$ cat src/rtl/rr_grant_sequencer.sv
// rr_grant_sequencer: four-way round-robin arbiter with a locked grant and a one-cycle release gap.
// Define ARB_TIMEOUT_EN to revoke any grant held for TIMEOUT_CYCLES cycles.
module rr_grant_sequencer #(
  parameter int TIMEOUT_CYCLES = 16
) (
  input  logic       arb_clk,
  input  logic       arb_rst_n,
  input  logic [3:0] arb_req,
  input  logic       arb_done,
  output logic [1:0] arb_gnt,
  output logic       arb_gnt_vld,
  output logic [3:0] arb_gnt_onehot,
  output logic       arb_timeout
);
  typedef enum logic [1:0] {IDLE, GRANT, RELEASE} state_t;
  state_t state;
  logic [1:0] ptr, c1, c2, c3, win;
  logic rel, expire;
  always_comb begin
    c1 = ptr + 2'd1;
    c2 = ptr + 2'd2;
    c3 = ptr + 2'd3;
    win = arb_req[c1] ? c1 : arb_req[c2] ? c2 : arb_req[c3] ? c3 : ptr;
    rel = arb_done | ~arb_req[arb_gnt];
  end
`ifdef ARB_TIMEOUT_EN
  localparam int CW = $clog2(TIMEOUT_CYCLES);
  logic [CW-1:0] cnt;
  assign expire = cnt == CW'(TIMEOUT_CYCLES - 1);
`else
  localparam int unused_timeout = TIMEOUT_CYCLES;
  assign expire = 1'b0;
  assign arb_timeout = 1'b0;
`endif
  always_ff @(posedge arb_clk or negedge arb_rst_n)
    if (!arb_rst_n) begin
      state <= IDLE;
      ptr <= 2'd3;
      arb_gnt <= 2'b00;
      arb_gnt_vld <= 1'b0;
      arb_gnt_onehot <= 4'b0000;
`ifdef ARB_TIMEOUT_EN
      cnt <= '0;
      arb_timeout <= 1'b0;
`endif
    end else begin
`ifdef ARB_TIMEOUT_EN
      cnt <= state == GRANT ? cnt + 1'b1 : '0;
      arb_timeout <= 1'b0;
`endif
      case (state)
        IDLE: if (|arb_req) begin
          state <= GRANT;
          arb_gnt <= win;
          arb_gnt_vld <= 1'b1;
          arb_gnt_onehot <= 4'b0001 << win;
        end
        GRANT: if (rel | expire) begin
          state <= RELEASE;
          ptr <= arb_gnt;
          arb_gnt_vld <= 1'b0;
          arb_gnt_onehot <= 4'b0000;
`ifdef ARB_TIMEOUT_EN
          arb_timeout <= ~rel;
`endif
        end
        default: state <= IDLE;
      endcase
    end
endmodule

$ cat config.mk
export PLATFORM = asap7
export DESIGN_NAME = rr_grant_sequencer
export DESIGN_NICKNAME = d
export VERILOG_FILES = /design/src/rtl/rr_grant_sequencer.sv
export SDC_FILE = /design/constraint.sdc
export NUM_CORES = 1
export LEC_CHECK = 0
export ABC_AREA = 1
export BUFFER_PORTS_ARGS = -buffer_cell BUFx2_ASAP7_75t_R
export CORE_ASPECT_RATIO = 1.1
export CORE_MARGIN = 1
export CORE_UTILIZATION = 35
export CORNER = BC
export CTS_BUF_LIST = BUFx8_ASAP7_75t_R
export DETAILED_ROUTE_END_ITERATION = 10
export PLACE_DENSITY = 0.62
export SKIP_CTS_REPAIR_TIMING = 1
export SLEW_MARGIN = 20
export SYNTH_ARGS = -nofsm -noshare
export SYNTH_HDL_FRONTEND = slang
export SYNTH_SLANG_ARGS = --single-unit
$ cat constraint.sdc
# times in ps, capacitances in fF
create_clock -name arb_clk -period 365 [get_ports arb_clk]
set_input_delay 36.5 -clock arb_clk [delete_from_list [all_inputs] [get_ports arb_clk]]
set_output_delay 36.5 -clock arb_clk [all_outputs]
set_load 1 [all_outputs]
# Word-level counts from Yosys, hierarchy flattened
# Cells that the tools add are included.
# word_totals
register_bits,11
latchBits,0
ramBits,0
romBits,0
output_inout_bits,8
n_memories,0
# classes
n_addsub,3
n_mul,0
div_mod_pow,0
order_cmp,4
eq_ne,3
shifts,1
n_mux,20
n_bitwise,2
n_reduce_logical,7
# ops
op,n
< comparator 2 x 3 -> 1 bit (second input constant),4
two-way mux 2 bit,5
binary-select mux 1 bit (select 2 bit),4
two-way mux 4 bit,2
case mux 4 bit (2 select lines),1
two-way mux 1 bit,6
AND reduction 2 bit,3
adder 2 bit (second input constant),2
inequality test 2 bit (second input constant),2
case mux 2 bit (2 select lines),1
OR reduction 4 bit,1
left shift 1 x 2 -> 4 bit (first input constant),1
AND reduction 3 bit,1
adder 2 x 1 -> 2 bit (second input constant),1
equality test 2 x 1 -> 1 bit (second input constant),1
logical NOT 2 bit,1
case mux 1 bit (2 select lines),1
nonzero test 2 bit,1
NOT 1 bit,1
OR 1 bit,1

# Longest topological paths before layout
# Gate-level depths: netlist of run 1.
# depth
word_depth,9
mapped_depth,10
depth_no_buf,9

# Least setup slack after synthesis of run 1
# OpenSTA, ideal clock, no wires.
# synth_timing
path_type,register -> register
from,register ptr[0]
to,register arb_gnt_onehot[1]
t_arrival_ps,166.0
required_time_ps,349.8
slack_ps,183.8
stages_incl_launch_ff,9
n_path_buf,1
path_cell_list,DFFASRHQNx1 BUFx12f XOR2x1 NOR2x1 NOR2x1 NAND2x1 AOI21x1 OAI21x1 OAI21x1
# synth_via
elab_chain_len,9
elab_cells_between_ends,15
# synth_rtl
item,line,rtl
"start, declared",17,"logic [1:0] ptr, c1, c2, c3, win;"
"start signal, assigned",60,ptr <= arb_gnt;
adder 2 bit,22,c3 = ptr + 2'd3;
binary-select mux 1 bit (select 2 bit),23,win = arb_req[c1] ? c1 : arb_req[c2] ? c2 : arb_req[c3] ? c3 : ptr;
two-way mux 1 bit (not written as such),23,
two-way mux 2 bit (2 in a row),23,
two-way mux 2 bit *,23,
left shift 1 x 2 -> 4 bit *,56,arb_gnt_onehot <= 4'b0001 << win;
two-way mux 4 bit *,52,IDLE: if (|arb_req) begin
case mux 4 bit (2 select lines) *,51,case (state)
"end signal, assigned",56,
"end, declared",12,"output logic [3:0] arb_gnt_onehot,"
# Mark *: on every way between the ends. The rest lies on a longest branch, timed or not. The select of a mux whose other input is x is not followed.
# A chain may end at the register's enable or synchronous reset.

# Worst setup path after layout of run 1
# Same ends and word-level chain as after synthesis.

==> metrics.txt, run 1 <==
# TYPE chip_impl_metric gauge
chip_impl_metric{name="setup.reg_to_reg.worst_slack",unit="ps"} 127
chip_impl_metric{name="start_util",unit="%"} 36.0
chip_impl_metric{name="gr-total-overflow",unit=""} 0
chip_impl_info{name="run_status",value="complete, no violations"} 1
chip_impl_info{name="most_common_cell_in_the_synthesized_netlist",value="NOR2x1_ASAP7_75t_R"} 1
chip_impl_metric{name="dp.cells",unit=""} 170
chip_impl_metric{name="fin_setup_tns",unit="ps"} 0
chip_impl_info{name="synth.top_cells.by_area",value="DFFASRHQNx1_ASAP7_75t_R, OAI21x1_ASAP7_75t_R, NOR2x1_ASAP7_75t_R"} 1
chip_impl_metric{name="yosys_warnings",unit=""} 1
chip_impl_info{name="worstReg2RegEnd",value="arb_gnt_onehot[1]"} 1
chip_impl_metric{name="drt_pre_antenna_iters",unit=""} 2
chip_impl_metric{name="fp.dieW",unit="um"} 7.74
chip_impl_info{name="hold_path_class",value="in -> async"} 1
chip_impl_metric{name="max_cap_violations",unit=""} 0
chip_impl_info{name="cts_tree",value="done"} 1
chip_impl_metric{name="portBuffers",unit=""} 13
chip_impl_metric{name="tightest_slew",unit="ps"} 107
chip_impl_metric{name="finish.instance_area",unit="sq um"} 15.4
chip_impl_metric{name="worst-endpoint-arrival",unit="ps"} 256
chip_impl_metric{name="clk-insertion-delay-late",unit="ps"} 32
chip_impl_metric{name="post_synth_fa_ha_maj_area_fraction",unit="%"} 0
chip_impl_metric{name="mappedNetlistArea",unit="sq um"} 12.7
chip_impl_info{name="synth_largest_area_cell",value="DFFASRHQNx1_ASAP7_75t_R"} 1
chip_impl_metric{name="route.antenna.remaining_nets",unit=""} 0
chip_impl_info{name="unrepaired_setup_endpoints_after_global_routing",value="no"} 1
chip_impl_metric{name="layout_min_cycle_time",unit="ps"} 238
chip_impl_metric{name="cp_num_buf_inv",unit=""} 1
chip_impl_metric{name="globalRouteTotalUtil",unit="%"} 4.62
chip_impl_metric{name="finalHoldViolCount",unit=""} 0
chip_impl_metric{name="period_share",unit="%"} 65.3
chip_impl_metric{name="worst_ir_drop_on_vdd",unit="uV"} 8830
chip_impl_info{name="synth_flop_cell",value="DFFASRHQNx1_ASAP7_75t_R"} 1
chip_impl_metric{name="worst-path-max-fanout",unit=""} 12
chip_impl_metric{name="pin_count_of_the_biggest_net_entering_global_routing",unit=""} 13
chip_impl_metric{name="synthArstFlopShare",unit="%"} 100
chip_impl_metric{name="synth_top_area_share",unit="%"} 32.9
chip_impl_metric{name="seqCellArea",unit="sq um"} 4.17
chip_impl_metric{name="post_synth_num_cell_types",unit=""} 21
chip_impl_metric{name="ctsLongestPathBuffers",unit=""} 2
chip_impl_metric{name="wire_length_of_the_first_global_routing_pass",unit="um"} 373
chip_impl_metric{name="slew_headroom",unit="%"} 66.6
chip_impl_metric{name="post_synthesis_instance_total",unit=""} 105
chip_impl_info{name="cpLargestDelayFamily",value="flip-flops"} 1
chip_impl_info{name="critPathKind",value="reg -> reg"} 1
chip_impl_metric{name="fp-row-count",unit=""} 23
chip_impl_info{name="regToRegStartpoint",value="ptr[0]"} 1
chip_impl_metric{name="cts_buffers",unit=""} 3
chip_impl_metric{name="worst_setup_skew_after_layout",unit="ps"} 0.726
chip_impl_metric{name="power.density_cell_area",unit="nW/um^2"} 26200
chip_impl_metric{name="place.gp.congestion",unit=""} 0.474
chip_impl_info{name="dominant_combinational_cell_family_by_area_after_synthesis",value="simple AND/OR/NAND/NOR gates"} 1
chip_impl_metric{name="part_of_the_yosys_area_used_for_sequential_elements",unit="%"} 32.9
chip_impl_metric{name="io_pins",unit=""} 15
chip_impl_metric{name="avgRoutedWirePerCell",unit="um"} 1.25
chip_impl_metric{name="m3_wirelength",unit="um"} 115
chip_impl_metric{name="multi_input_comb_area",unit="sq um"} 6.93
chip_impl_metric{name="fin_cells",unit=""} 174
chip_impl_metric{name="yosys.area_share.simple",unit="%"} 26.7
chip_impl_info{name="critical_path.startpoint_type",value="register"} 1
chip_impl_metric{name="clock.fmax",unit="MHz"} 4200
chip_impl_metric{name="post_synth.cell_area_avg",unit="sq um"} 0.121
chip_impl_metric{name="worst_path_largest_cell_delay",unit="ps"} 84
chip_impl_metric{name="drt-m2-wl",unit="um"} 77
chip_impl_info{name="yosys-top-cells-count",value="NOR2x1_ASAP7_75t_R, INVx1_ASAP7_75t_R, OAI21x1_ASAP7_75t_R"} 1
chip_impl_metric{name="antenna_cells_inserted",unit=""} 0
chip_impl_metric{name="drive_gt1_share",unit="%"} 19.5
chip_impl_metric{name="tritoncts_num_sinks",unit=""} 11
chip_impl_metric{name="syn_to_final_growth",unit="%"} 21.5
chip_impl_metric{name="rr_worst_depth",unit=""} 8
chip_impl_metric{name="place_hpwl",unit="um"} 190
chip_impl_metric{name="floorplan.core_area",unit="sq um"} 35.2
chip_impl_metric{name="critical_path_required",unit="ps"} 383
chip_impl_metric{name="worst_slack",unit="ps"} 127
chip_impl_info{name="cp_cell_sequence",value="INVx2, NAND2x1, NAND2x1, NAND2x1, OAI21x1, NOR2x1, OAI21x1, OAI21x1"} 1
chip_impl_metric{name="finalSetupViolCount",unit=""} 0
chip_impl_metric{name="clock_tree.htree_level_count",unit=""} 1
chip_impl_metric{name="synth_xor_xnor_area_share",unit="%"} 2.76
chip_impl_metric{name="final_net_count",unit=""} 136
chip_impl_metric{name="dieHeight",unit="um"} 8.31
chip_impl_info{name="cpMaxStageDelayCell",value="DFFASRHQNx1_ASAP7_75t_R"} 1
chip_impl_metric{name="layout.filler_cells",unit=""} 175
chip_impl_metric{name="drc_errors",unit=""} 0
chip_impl_metric{name="worst_setup_hold_path_clk_slew",unit="ps"} 9
chip_impl_metric{name="routed-via-count",unit=""} 871
chip_impl_metric{name="vias_in_the_first_global_route",unit=""} 889
chip_impl_metric{name="dp_worst_setup_slack",unit="ps"} 129
chip_impl_metric{name="final_max_slew_viol_count",unit=""} 0
chip_impl_metric{name="synth.ff_latch_count",unit=""} 11
chip_impl_metric{name="drt_first_iter_violations",unit=""} 21
chip_impl_metric{name="dr_wl_m4",unit="um"} 12
chip_impl_metric{name="cellLeakagePower",unit="nW"} 6.93
chip_impl_info{name="timing.critical_path.to_type",value="register"} 1
chip_impl_metric{name="postRouteWirelength",unit="um"} 217
chip_impl_info{name="clk_root_buffer_cell",value="BUFx8_ASAP7_75t_R"} 1
chip_impl_metric{name="placement.cell_area",unit="sq um"} 14.8
chip_impl_metric{name="drt-vias-per-instance",unit=""} 5.01
chip_impl_metric{name="die_area",unit="sq um"} 64.3
chip_impl_metric{name="synth_compound_area_share",unit="%"} 25.2
cell usage in the layout, fill, tap and decap left out, drive strengths merged, types with 4 or more instances in the layout:
cell / instances
NOR2: 19
DFFASRHQN: 11
OAI21: 17
BUF: 16
INV: 21
AOI21: 5
NAND2: 12
AO21: 6
TIEHI: 11
AND2: 4
flip-flops by register name, indices dropped and copies added (netlist names):
name and cells:
arb_gnt 2, arb_gnt_onehot 4, state 2, ptr 2, arb_gnt_vld 1
metal layers:
layer | part of all wire (%) | vias to the layer above | GRT usage (%)
M4 | 5.5 | 17 | 1.56
M7 | 0 | - | 0
M3 | 53 | 30 | 9.84
M1 | - | 352 | -
M6 | 0 | 0 | 0
M5 | 6.0 | 0 | 2.45
M2 | 35 | 472 | 8.61
cell families (layout without fill, tap and decap cells):
group,after synthesis,count (layout)
compound gates,29,29
xor+xnor,2,2
buf+inv,24,37
flops,11,11
other cells,2,12
simple gates,37,37
through the flow:
stage | utilization, % | hold slack, ps | total power, mW
after floorplan | - | 10.7 | 0.334
after global routing | 43.7 | 6.40 | 0.421
after CTS | 43.7 | 6.30 | 0.407
after global placement | 42.1 | 41.0 | 0.349
final | 43.7 | 5.87 | 0.403
after detailed placement | 42.1 | 40.8 | 0.352
worst max path at each step:
stage | startpoint | endpoint | slack, ps | depth (start not counted)
after global routing | ptr[0] | arb_gnt_onehot[1] | 119 | 8
after detailed placement | ptr[0] | arb_gnt_onehot[1] | 129 | 8
final | ptr[0] | arb_gnt_onehot[1] | 127 | 8
after global placement | ptr[0] | arb_gnt_onehot[1] | 133 | 8
after floorplan | ptr[0] | arb_gnt_onehot[1] | 184 | 8
after CTS | ptr[0] | arb_gnt_onehot[1] | 127 | 8
cell type report:
type | instances | share of cell area [%]
timing repair buffer | 13 | 6.16
tie | 12 | 3.41
clock buffer | 3 | 3.41
tap | 46 | 8.71
inverter | 20 | 5.97
sequential | 11 | 27.1
multi-input combinational | 68 | 45.0
clock inverter | 1 | 0.284
where the power goes:
part | switching [mW] | internal [mW]
logic | 0.154 | 0.0957
registers | 0.0301 | 0.0694
clock network | 0.0162 | 0.0377
total | 0.200 | 0.203
worst reg2reg max path: cells and delay by family (launching register included):
| family | cells | stage delay [ps] |
|---|---|---|
| flip-flops | 1 | 84 |
| AND/OR/NAND/NOR | 4 | 69 |
| AO/OA/AOI/OAI | 3 | 40 |
| buffers and inverters | 1 | 31 |
(Power assumes the default switching activity.)
==> run 2: changes to the inputs <==
Settings changed: ABC_AREA 1 to 0, PLACE_DENSITY 0.62 to 0.66.
Clock period 365 ps to 210 ps, I/O delays scaled along.
==> run 2 against run 1 <==
Against the previous run: combinational power down 13%; hold slack worse by 4.5 ps; synthesized cell count down 37%; clock skew up 0.062 ps; cell area down 22%; clock power up 73%; largest cell class is now flip-flops and latches.
==> metrics.txt, run 2 <==
# TYPE chip_impl_metric gauge
chip_impl_info{name="run_status",value="complete, no violations"} 1
chip_impl_metric{name="clk-insertion-delay-late",unit="ps"} 32
chip_impl_info{name="most_common_cell_in_the_synthesized_netlist",value="INVx1_ASAP7_75t_R"} 1
chip_impl_metric{name="max_cap_violations",unit=""} 0
chip_impl_info{name="synth_largest_area_cell",value="DFFASRHQNx1_ASAP7_75t_R"} 1
chip_impl_metric{name="worst-endpoint-arrival",unit="ps"} 209
chip_impl_metric{name="gr-total-overflow",unit=""} 0
chip_impl_metric{name="slew_headroom",unit="%"} 78.3
chip_impl_metric{name="postRouteWirelength",unit="um"} 159
chip_impl_metric{name="pwr-share-comb",unit="%"} 44.8
chip_impl_info{name="cp_cell_sequence",value="NAND2x1, OA211x2, OR3x2, NAND2x2, INVx6, NAND2x1, OA21x2"} 1
chip_impl_metric{name="ctsLongestPathBuffers",unit=""} 2
chip_impl_metric{name="fp-row-count",unit=""} 19
chip_impl_metric{name="synth.ff_latch_count",unit=""} 11
chip_impl_metric{name="share_clk_of_total_power",unit="%"} 19.3
chip_impl_metric{name="tritoncts_num_sinks",unit=""} 11
chip_impl_info{name="timing.critical_path.to_type",value="register"} 1
chip_impl_metric{name="period_share",unit="%"} 90.7
chip_impl_metric{name="finalSetupViolCount",unit=""} 0
chip_impl_info{name="yosys-top-cells-count",value="INVx1_ASAP7_75t_R, DFFASRHQNx1_ASAP7_75t_R, AO32x1_ASAP7_75t_R, NAND2x1_ASAP7_75t_R, AO21x1_ASAP7_75t_R"} 1
chip_impl_metric{name="clock.fmax",unit="MHz"} 5250
chip_impl_metric{name="post_synth_num_cell_types",unit=""} 26
chip_impl_metric{name="synthArstFlopShare",unit="%"} 100
chip_impl_metric{name="layout.filler_cells",unit=""} 137
chip_impl_metric{name="utilization",unit="%"} 48.6
chip_impl_info{name="mostFrequentLayoutCell",value="BUFx2_ASAP7_75t_R"} 1
chip_impl_metric{name="antenna_cells_inserted",unit=""} 0
chip_impl_metric{name="fp.dieW",unit="um"} 6.88
chip_impl_metric{name="dp.cells",unit=""} 124
chip_impl_metric{name="pin_count_of_the_biggest_net_entering_global_routing",unit=""} 12
chip_impl_metric{name="rr_worst_depth",unit=""} 7
chip_impl_metric{name="avgRoutedWirePerCell",unit="um"} 1.23
chip_impl_metric{name="drt-m2-wl",unit="um"} 68
chip_impl_metric{name="worst_setup_hold_path_clk_slew",unit="ps"} 9
chip_impl_metric{name="mappedNetlistArea",unit="sq um"} 9.17
chip_impl_metric{name="place_hpwl",unit="um"} 124
chip_impl_metric{name="wire_length_of_the_first_global_routing_pass",unit="um"} 257
chip_impl_metric{name="portBuffers",unit=""} 13
chip_impl_info{name="cpMaxStageDelayCell",value="DFFASRHQNx1_ASAP7_75t_R"} 1
chip_impl_info{name="synth_flop_cell",value="DFFASRHQNx1_ASAP7_75t_R"} 1
chip_impl_metric{name="tightest_slew",unit="ps"} 69.4
chip_impl_metric{name="critical_path_required",unit="ps"} 229
chip_impl_info{name="unrepaired_setup_endpoints_after_global_routing",value="no"} 1
chip_impl_metric{name="worst_ir_drop_on_vdd",unit="uV"} 12200
chip_impl_metric{name="die_area",unit="sq um"} 50.7
chip_impl_metric{name="drive_gt1_share",unit="%"} 31.9
chip_impl_info{name="cts_tree",value="done"} 1
chip_impl_metric{name="layout_min_cycle_time",unit="ps"} 190
chip_impl_metric{name="vias_in_the_first_global_route",unit=""} 604
chip_impl_metric{name="drt-vias-per-instance",unit=""} 5.09
chip_impl_metric{name="route.antenna.remaining_nets",unit=""} 0
chip_impl_metric{name="io_pins",unit=""} 15
chip_impl_info{name="critical_path.startpoint_type",value="register"} 1
chip_impl_metric{name="dieHeight",unit="um"} 7.37
chip_impl_metric{name="cp_num_buf_inv",unit=""} 1
chip_impl_metric{name="fin_cells",unit=""} 129
chip_impl_metric{name="final_max_slew_viol_count",unit=""} 0
chip_impl_metric{name="crit_cells",unit=""} 7
chip_impl_metric{name="drt_first_iter_violations",unit=""} 5
chip_impl_metric{name="power.net_switching",unit="mW"} 0.184
chip_impl_metric{name="post_synth.cell_area_avg",unit="sq um"} 0.139
chip_impl_info{name="cpLargestDelayFamily",value="simple AND/OR/NAND/NOR gates"} 1
chip_impl_metric{name="floorplan.core_area",unit="sq um"} 24.7
chip_impl_metric{name="worst-path-max-fanout",unit=""} 7
chip_impl_metric{name="drc_errors",unit=""} 0
chip_impl_metric{name="clock_tree.htree_level_count",unit=""} 1
chip_impl_info{name="clk_root_buffer_cell",value="BUFx8_ASAP7_75t_R"} 1
chip_impl_info{name="critPathKind",value="reg -> reg"} 1
chip_impl_metric{name="worst_slack",unit="ps"} 19.6
chip_impl_metric{name="cts_buffers",unit=""} 3
chip_impl_metric{name="cellLeakagePower",unit="nW"} 5.34
chip_impl_metric{name="yosys_warnings",unit=""} 1
chip_impl_info{name="dr.max_layer_used",value="M5"} 1
chip_impl_metric{name="syn_to_final_growth",unit="%"} 30.5
chip_impl_metric{name="globalRouteTotalUtil",unit="%"} 4.18
chip_impl_metric{name="finalHoldViolCount",unit=""} 0
chip_impl_metric{name="p_total",unit="mW"} 0.483
chip_impl_metric{name="part_of_the_yosys_area_used_for_sequential_elements",unit="%"} 45.5
chip_impl_metric{name="cellInternalPower",unit="mW"} 0.299
chip_impl_metric{name="place.gp.congestion",unit=""} 0.500
chip_impl_metric{name="multi_input_comb_area",unit="sq um"} 3.88
chip_impl_info{name="largest-register",value="arb_gnt_onehot"} 1
chip_impl_info{name="cp_common_cell",value="NAND2x1_ASAP7_75t_R"} 1
chip_impl_metric{name="fin_setup_tns",unit="ps"} 0
chip_impl_metric{name="dp_worst_setup_slack",unit="ps"} 21.5
chip_impl_metric{name="power.density_cell_area",unit="nW/um^2"} 40400
chip_impl_metric{name="sequentialPowerShare",unit="%"} 35.9
chip_impl_metric{name="dr_wl_m4",unit="um"} 17
chip_impl_metric{name="start_util",unit="%"} 37.2
chip_impl_metric{name="drt_pre_antenna_iters",unit=""} 2
chip_impl_info{name="synth.top_cells.by_area",value="DFFASRHQNx1_ASAP7_75t_R, AO32x1_ASAP7_75t_R, INVx1_ASAP7_75t_R"} 1
chip_impl_info{name="mostFrequentLayoutCells",value="BUFx2_ASAP7_75t_R, INVx1_ASAP7_75t_R, DFFASRHQNx1_ASAP7_75t_R, TIEHIx1_ASAP7_75t_R"} 1
chip_impl_metric{name="power.switching_fraction",unit="%"} 38.1
chip_impl_metric{name="worst_setup_skew_after_layout",unit="ps"} 0.788
chip_impl_metric{name="routed-via-count",unit=""} 657
chip_impl_metric{name="post_synthesis_instance_total",unit=""} 66
chip_impl_metric{name="largest_reg_flops",unit=""} 4
chip_impl_metric{name="synth_top_area_share",unit="%"} 45.5
chip_impl_metric{name="seqCellArea",unit="sq um"} 4.17
chip_impl_metric{name="final_net_count",unit=""} 99
chip_impl_metric{name="m3_wirelength",unit="um"} 67
chip_impl_metric{name="worst_path_largest_cell_delay",unit="ps"} 60
chip_impl_info{name="hold_path_class",value="in -> async"} 1
==> run 2: cell count changes after synthesis, sizes merged, moves of 3 or more <==
cell / delta
AO32: +5
INV: -6
NAND2: -6
NOR2: -18
OA211: +3
OAI21: -14
==> run 2: per-layer routing <==
metal	vias up	global-route usage, %
M3	41	6.83
M6	0	0
M2	348	9.08
M4	10	2.39
M7	-	0
M5	0	2.55
M1	258	-
==> run 2: logic make-up (layout without fill, tap and decap cells) <==
family	Yosys count	after routing	synth area share, %
AO/OA/AOI/OAI	21	21	25.4
buffers and inverters	17	32	11.3
flip-flops	11	11	45.5
other	2	12	0.954
AND/OR/NAND/NOR	15	15	16.9
==> run 2: worst register-to-register path: stages, from the launching register on <==
cell                     delay, ps
DFFASRHQNx1_ASAP7_75t_R         60
NAND2x1_ASAP7_75t_R              9
OA211x2_ASAP7_75t_R             26
OR3x2_ASAP7_75t_R               29
NAND2x2_ASAP7_75t_R             19
INVx6_ASAP7_75t_R                9
NAND2x1_ASAP7_75t_R              8
OA21x2_ASAP7_75t_R              17
==> run 2: path summary, 6_finish.rpt <==
path,start,end,slack (ps)
setup / recovery,arb_gnt[0],ptr[1],20
hold reg to reg,arb_gnt_vld,arb_gnt_vld,39
min in group arb_clk,arb_done,state[0],8
max in group asynchronous,arb_rst_n,ptr[1],185
hold / removal,arb_rst_n,arb_gnt_onehot[1],1
setup reg to reg,arb_gnt[0],ptr[1],20
==> run 2: through the flow <==
stage                     hold slack, ps  instance area, sq um
after detailed placement            25.7                  11.3
after global routing                1.63                  12.0
final                               1.32                  12.0
after CTS                          -9.90                  11.9
after global placement              25.8                  11.3
after floorplan                    -4.79                  9.61
==> run 2: cell type report <==
type	instances	share of cell area (%)
Timing Repair Buffer	14	8.53
Tap cell	38	9.26
Inverter	14	5.85
Clock buffer	3	4.38
Multi-Input combinational cell	36	32.4
Tie cell	12	4.38
Clock inverter	1	0.365
Sequential cell	11	34.8
==> run 2: power groups by stage <==
stage,combinational (mW),sequential (mW),clock [mW]
2_1_floorplan,0.204,0.156,0
3_3_place_gp,0.216,0.175,0
3_5_place_dp,0.216,0.175,0
4_1_cts,0.217,0.174,0.0947
5_1_grt,0.227,0.176,0.0972
6_report,0.217,0.173,0.0932
==> run 3: changes to the inputs <==
Settings changed: CAP_MARGIN set to 20, PLACE_DENSITY 0.66 to 0.64, SETUP_SLACK_MARGIN set to 5.0.
Clock period 210 ps to 218 ps, I/O delays scaled along.
==> run 3 against run 2 <==
Against the previous run: worst setup slack better by 7.2 ps; cell area unchanged; wire length up 8.8%; combinational power down 3%; first-iteration DRC count up 100%; critical path type unchanged; critical endpoint unchanged; largest power group unchanged.
==> metrics.txt, run 3 (synthesis gave the netlist of run 2 again) <==
# TYPE chip_impl_metric gauge
chip_impl_metric{name="utilization",unit="%"} 48.6
chip_impl_metric{name="ctsLongestPathBuffers",unit=""} 2
chip_impl_metric{name="grtUsagem2",unit="%"} 9.74
chip_impl_metric{name="pin_count_of_the_biggest_net_entering_global_routing",unit=""} 12
chip_impl_metric{name="place.gp.congestion",unit=""} 0.488
chip_impl_metric{name="worst_path_largest_cell_delay",unit="ps"} 59
chip_impl_metric{name="start_util",unit="%"} 37.2
chip_impl_metric{name="clk-insertion-delay-late",unit="ps"} 32
chip_impl_metric{name="syn_to_final_growth",unit="%"} 30.5
chip_impl_metric{name="slew_headroom",unit="%"} 78.4
chip_impl_metric{name="wire_length_of_the_first_global_routing_pass",unit="um"} 283
chip_impl_metric{name="final_net_count",unit=""} 99
chip_impl_metric{name="layout.filler_cells",unit=""} 136
chip_impl_metric{name="fin_cells",unit=""} 129
chip_impl_metric{name="cts_buffers",unit=""} 3
chip_impl_metric{name="worst_setup_skew_after_layout",unit="ps"} 0.721
chip_impl_info{name="timing.critical_path.to_type",value="register"} 1
chip_impl_metric{name="tightest_slew",unit="ps"} 69.0
chip_impl_metric{name="max_cap_violations",unit=""} 0
chip_impl_info{name="cpLargestDelayFamily",value="simple AND/OR/NAND/NOR gates"} 1
chip_impl_metric{name="worst-path-max-fanout",unit=""} 7
chip_impl_info{name="clk_root_buffer_cell",value="BUFx8_ASAP7_75t_R"} 1
chip_impl_metric{name="portBuffers",unit=""} 13
chip_impl_metric{name="postRouteWirelength",unit="um"} 173
chip_impl_metric{name="globalRouteTotalUtil",unit="%"} 4.49
chip_impl_metric{name="fp.dieW",unit="um"} 6.88
chip_impl_metric{name="clock_tree.htree_level_count",unit=""} 1
chip_impl_metric{name="period_share",unit="%"} 87.7
chip_impl_metric{name="largest_reg_flops",unit=""} 4
chip_impl_metric{name="dp.cells",unit=""} 124
chip_impl_info{name="regToRegStartpoint",value="arb_gnt[0]"} 1
chip_impl_metric{name="route.antenna.remaining_nets",unit=""} 0
chip_impl_metric{name="avgRoutedWirePerCell",unit="um"} 1.34
chip_impl_metric{name="power.density_cell_area",unit="nW/um^2"} 39000
chip_impl_info{name="run_status",value="complete, no violations"} 1
chip_impl_info{name="mostFrequentLayoutCells",value="BUFx2_ASAP7_75t_R, INVx1_ASAP7_75t_R, DFFASRHQNx1_ASAP7_75t_R, TIEHIx1_ASAP7_75t_R"} 1
chip_impl_metric{name="fin_setup_tns",unit="ps"} 0
chip_impl_metric{name="drt_first_iter_violations",unit=""} 10
chip_impl_metric{name="multi_input_comb_area",unit="sq um"} 3.88
chip_impl_info{name="unrepaired_setup_endpoints_after_global_routing",value="no"} 1
chip_impl_info{name="hold_path_class",value="in -> async"} 1
chip_impl_metric{name="globalRoutem3Util",unit="%"} 8.34
chip_impl_info{name="mostFrequentLayoutCell",value="BUFx2_ASAP7_75t_R"} 1
chip_impl_metric{name="drt-vias-per-instance",unit=""} 5.25
chip_impl_metric{name="drt_pre_antenna_iters",unit=""} 2
chip_impl_metric{name="routed-via-count",unit=""} 677
chip_impl_info{name="grt_most_used_layer",value="M2"} 1
chip_impl_metric{name="antenna_cells_inserted",unit=""} 0
chip_impl_metric{name="gr-total-overflow",unit=""} 0
chip_impl_metric{name="vias_in_the_first_global_route",unit=""} 633
chip_impl_metric{name="cp_num_buf_inv",unit=""} 1
chip_impl_info{name="cts_tree",value="done"} 1
chip_impl_metric{name="clock.fmax",unit="MHz"} 5230
chip_impl_metric{name="seqCellArea",unit="sq um"} 4.17
chip_impl_metric{name="critical_path_required",unit="ps"} 237
chip_impl_metric{name="floorplan.core_area",unit="sq um"} 24.7
chip_impl_metric{name="die_area",unit="sq um"} 50.7
chip_impl_info{name="critical_path.startpoint_type",value="register"} 1
chip_impl_metric{name="place_hpwl",unit="um"} 134
chip_impl_metric{name="finalSetupViolCount",unit=""} 0
chip_impl_metric{name="global_route_track_usage_on_m4",unit="%"} 1.84
chip_impl_metric{name="final_max_slew_viol_count",unit=""} 0
chip_impl_metric{name="worst_setup_hold_path_clk_slew",unit="ps"} 9
chip_impl_metric{name="finalHoldViolCount",unit=""} 0
chip_impl_metric{name="dieHeight",unit="um"} 7.37
chip_impl_metric{name="setup.reg_to_reg.worst_slack",unit="ps"} 27
chip_impl_metric{name="cellLeakagePower",unit="nW"} 5.34
chip_impl_metric{name="tritoncts_num_sinks",unit=""} 11
chip_impl_info{name="cpMaxStageDelayCell",value="DFFASRHQNx1_ASAP7_75t_R"} 1
chip_impl_metric{name="drive_gt1_share",unit="%"} 31.9
chip_impl_metric{name="worst_ir_drop_on_vdd",unit="uV"} 11100
chip_impl_metric{name="worst-endpoint-arrival",unit="ps"} 210
chip_impl_info{name="critPathKind",value="reg -> reg"} 1
chip_impl_info{name="cp-startpoint",value="arb_gnt[0]"} 1
chip_impl_metric{name="io_pins",unit=""} 15
chip_impl_metric{name="layout_min_cycle_time",unit="ps"} 191
chip_impl_metric{name="fp-row-count",unit=""} 19
chip_impl_info{name="cp_common_cell",value="NAND2x1_ASAP7_75t_R"} 1
chip_impl_info{name="largest-register",value="arb_gnt_onehot"} 1
chip_impl_info{name="cp_cell_sequence",value="NAND2x1, OA211x2, OR3x2, NAND2x2, INVx6, NAND2x1, OA21x2"} 1
chip_impl_metric{name="drc_errors",unit=""} 0
[run 3: cell counts in the layout (fill, tap and decap cells not counted)]
No cell type changed its count.
[run 3: worst paths after layout]
| kind | cells past startpoint | endpoint |
|---|---|---|
| max | 7 | ptr[1] |
| min | 2 | arb_gnt_onehot[3] |
| max reg2reg | 7 | ptr[1] |
| min reg2reg | 1 | arb_gnt_vld |
| max in group asynchronous | 2 | ptr[0] |
| min in group arb_clk | 3 | state[0] |
[run 3: metal layers]
metal	up-vias	wire length, um
M7	-	0
M6	0	0
M5	2	6
M4	9	13
M3	39	80
M2	369	72
M1	258	-
[run 3: report_power, final]
part,switching [mW],internal [mW],total [mW]
Clock,0.0275,0.0631,0.0906
Combinational,0.108,0.102,0.210
Sequential,0.0438,0.123,0.167
[run 3: cell type report]
type / instances / area share [%]
Inverter: 14 / 5.85
Clock buffer: 3 / 4.38
Sequential cell: 11 / 34.8
Tie cell: 12 / 4.38
Clock inverter: 1 / 0.365
Tap cell: 38 / 9.26
Timing Repair Buffer: 14 / 8.53
Multi-Input combinational cell: 36 / 32.4
[run 3: per-stage QoR]
stage               setup slack, ps  power [mW]  hold slack, ps  instance area, sq um
floorplan                      39.9       0.347           -3.99                  9.61
global placement               29.4       0.376            26.5                  11.3
detailed placement             28.9       0.379            26.5                  11.3
CTS                            27.4       0.469           -7.89                  11.9
global route                   21.2       0.486            3.93                  12.0
finish                         26.8       0.467            2.92                  12.0
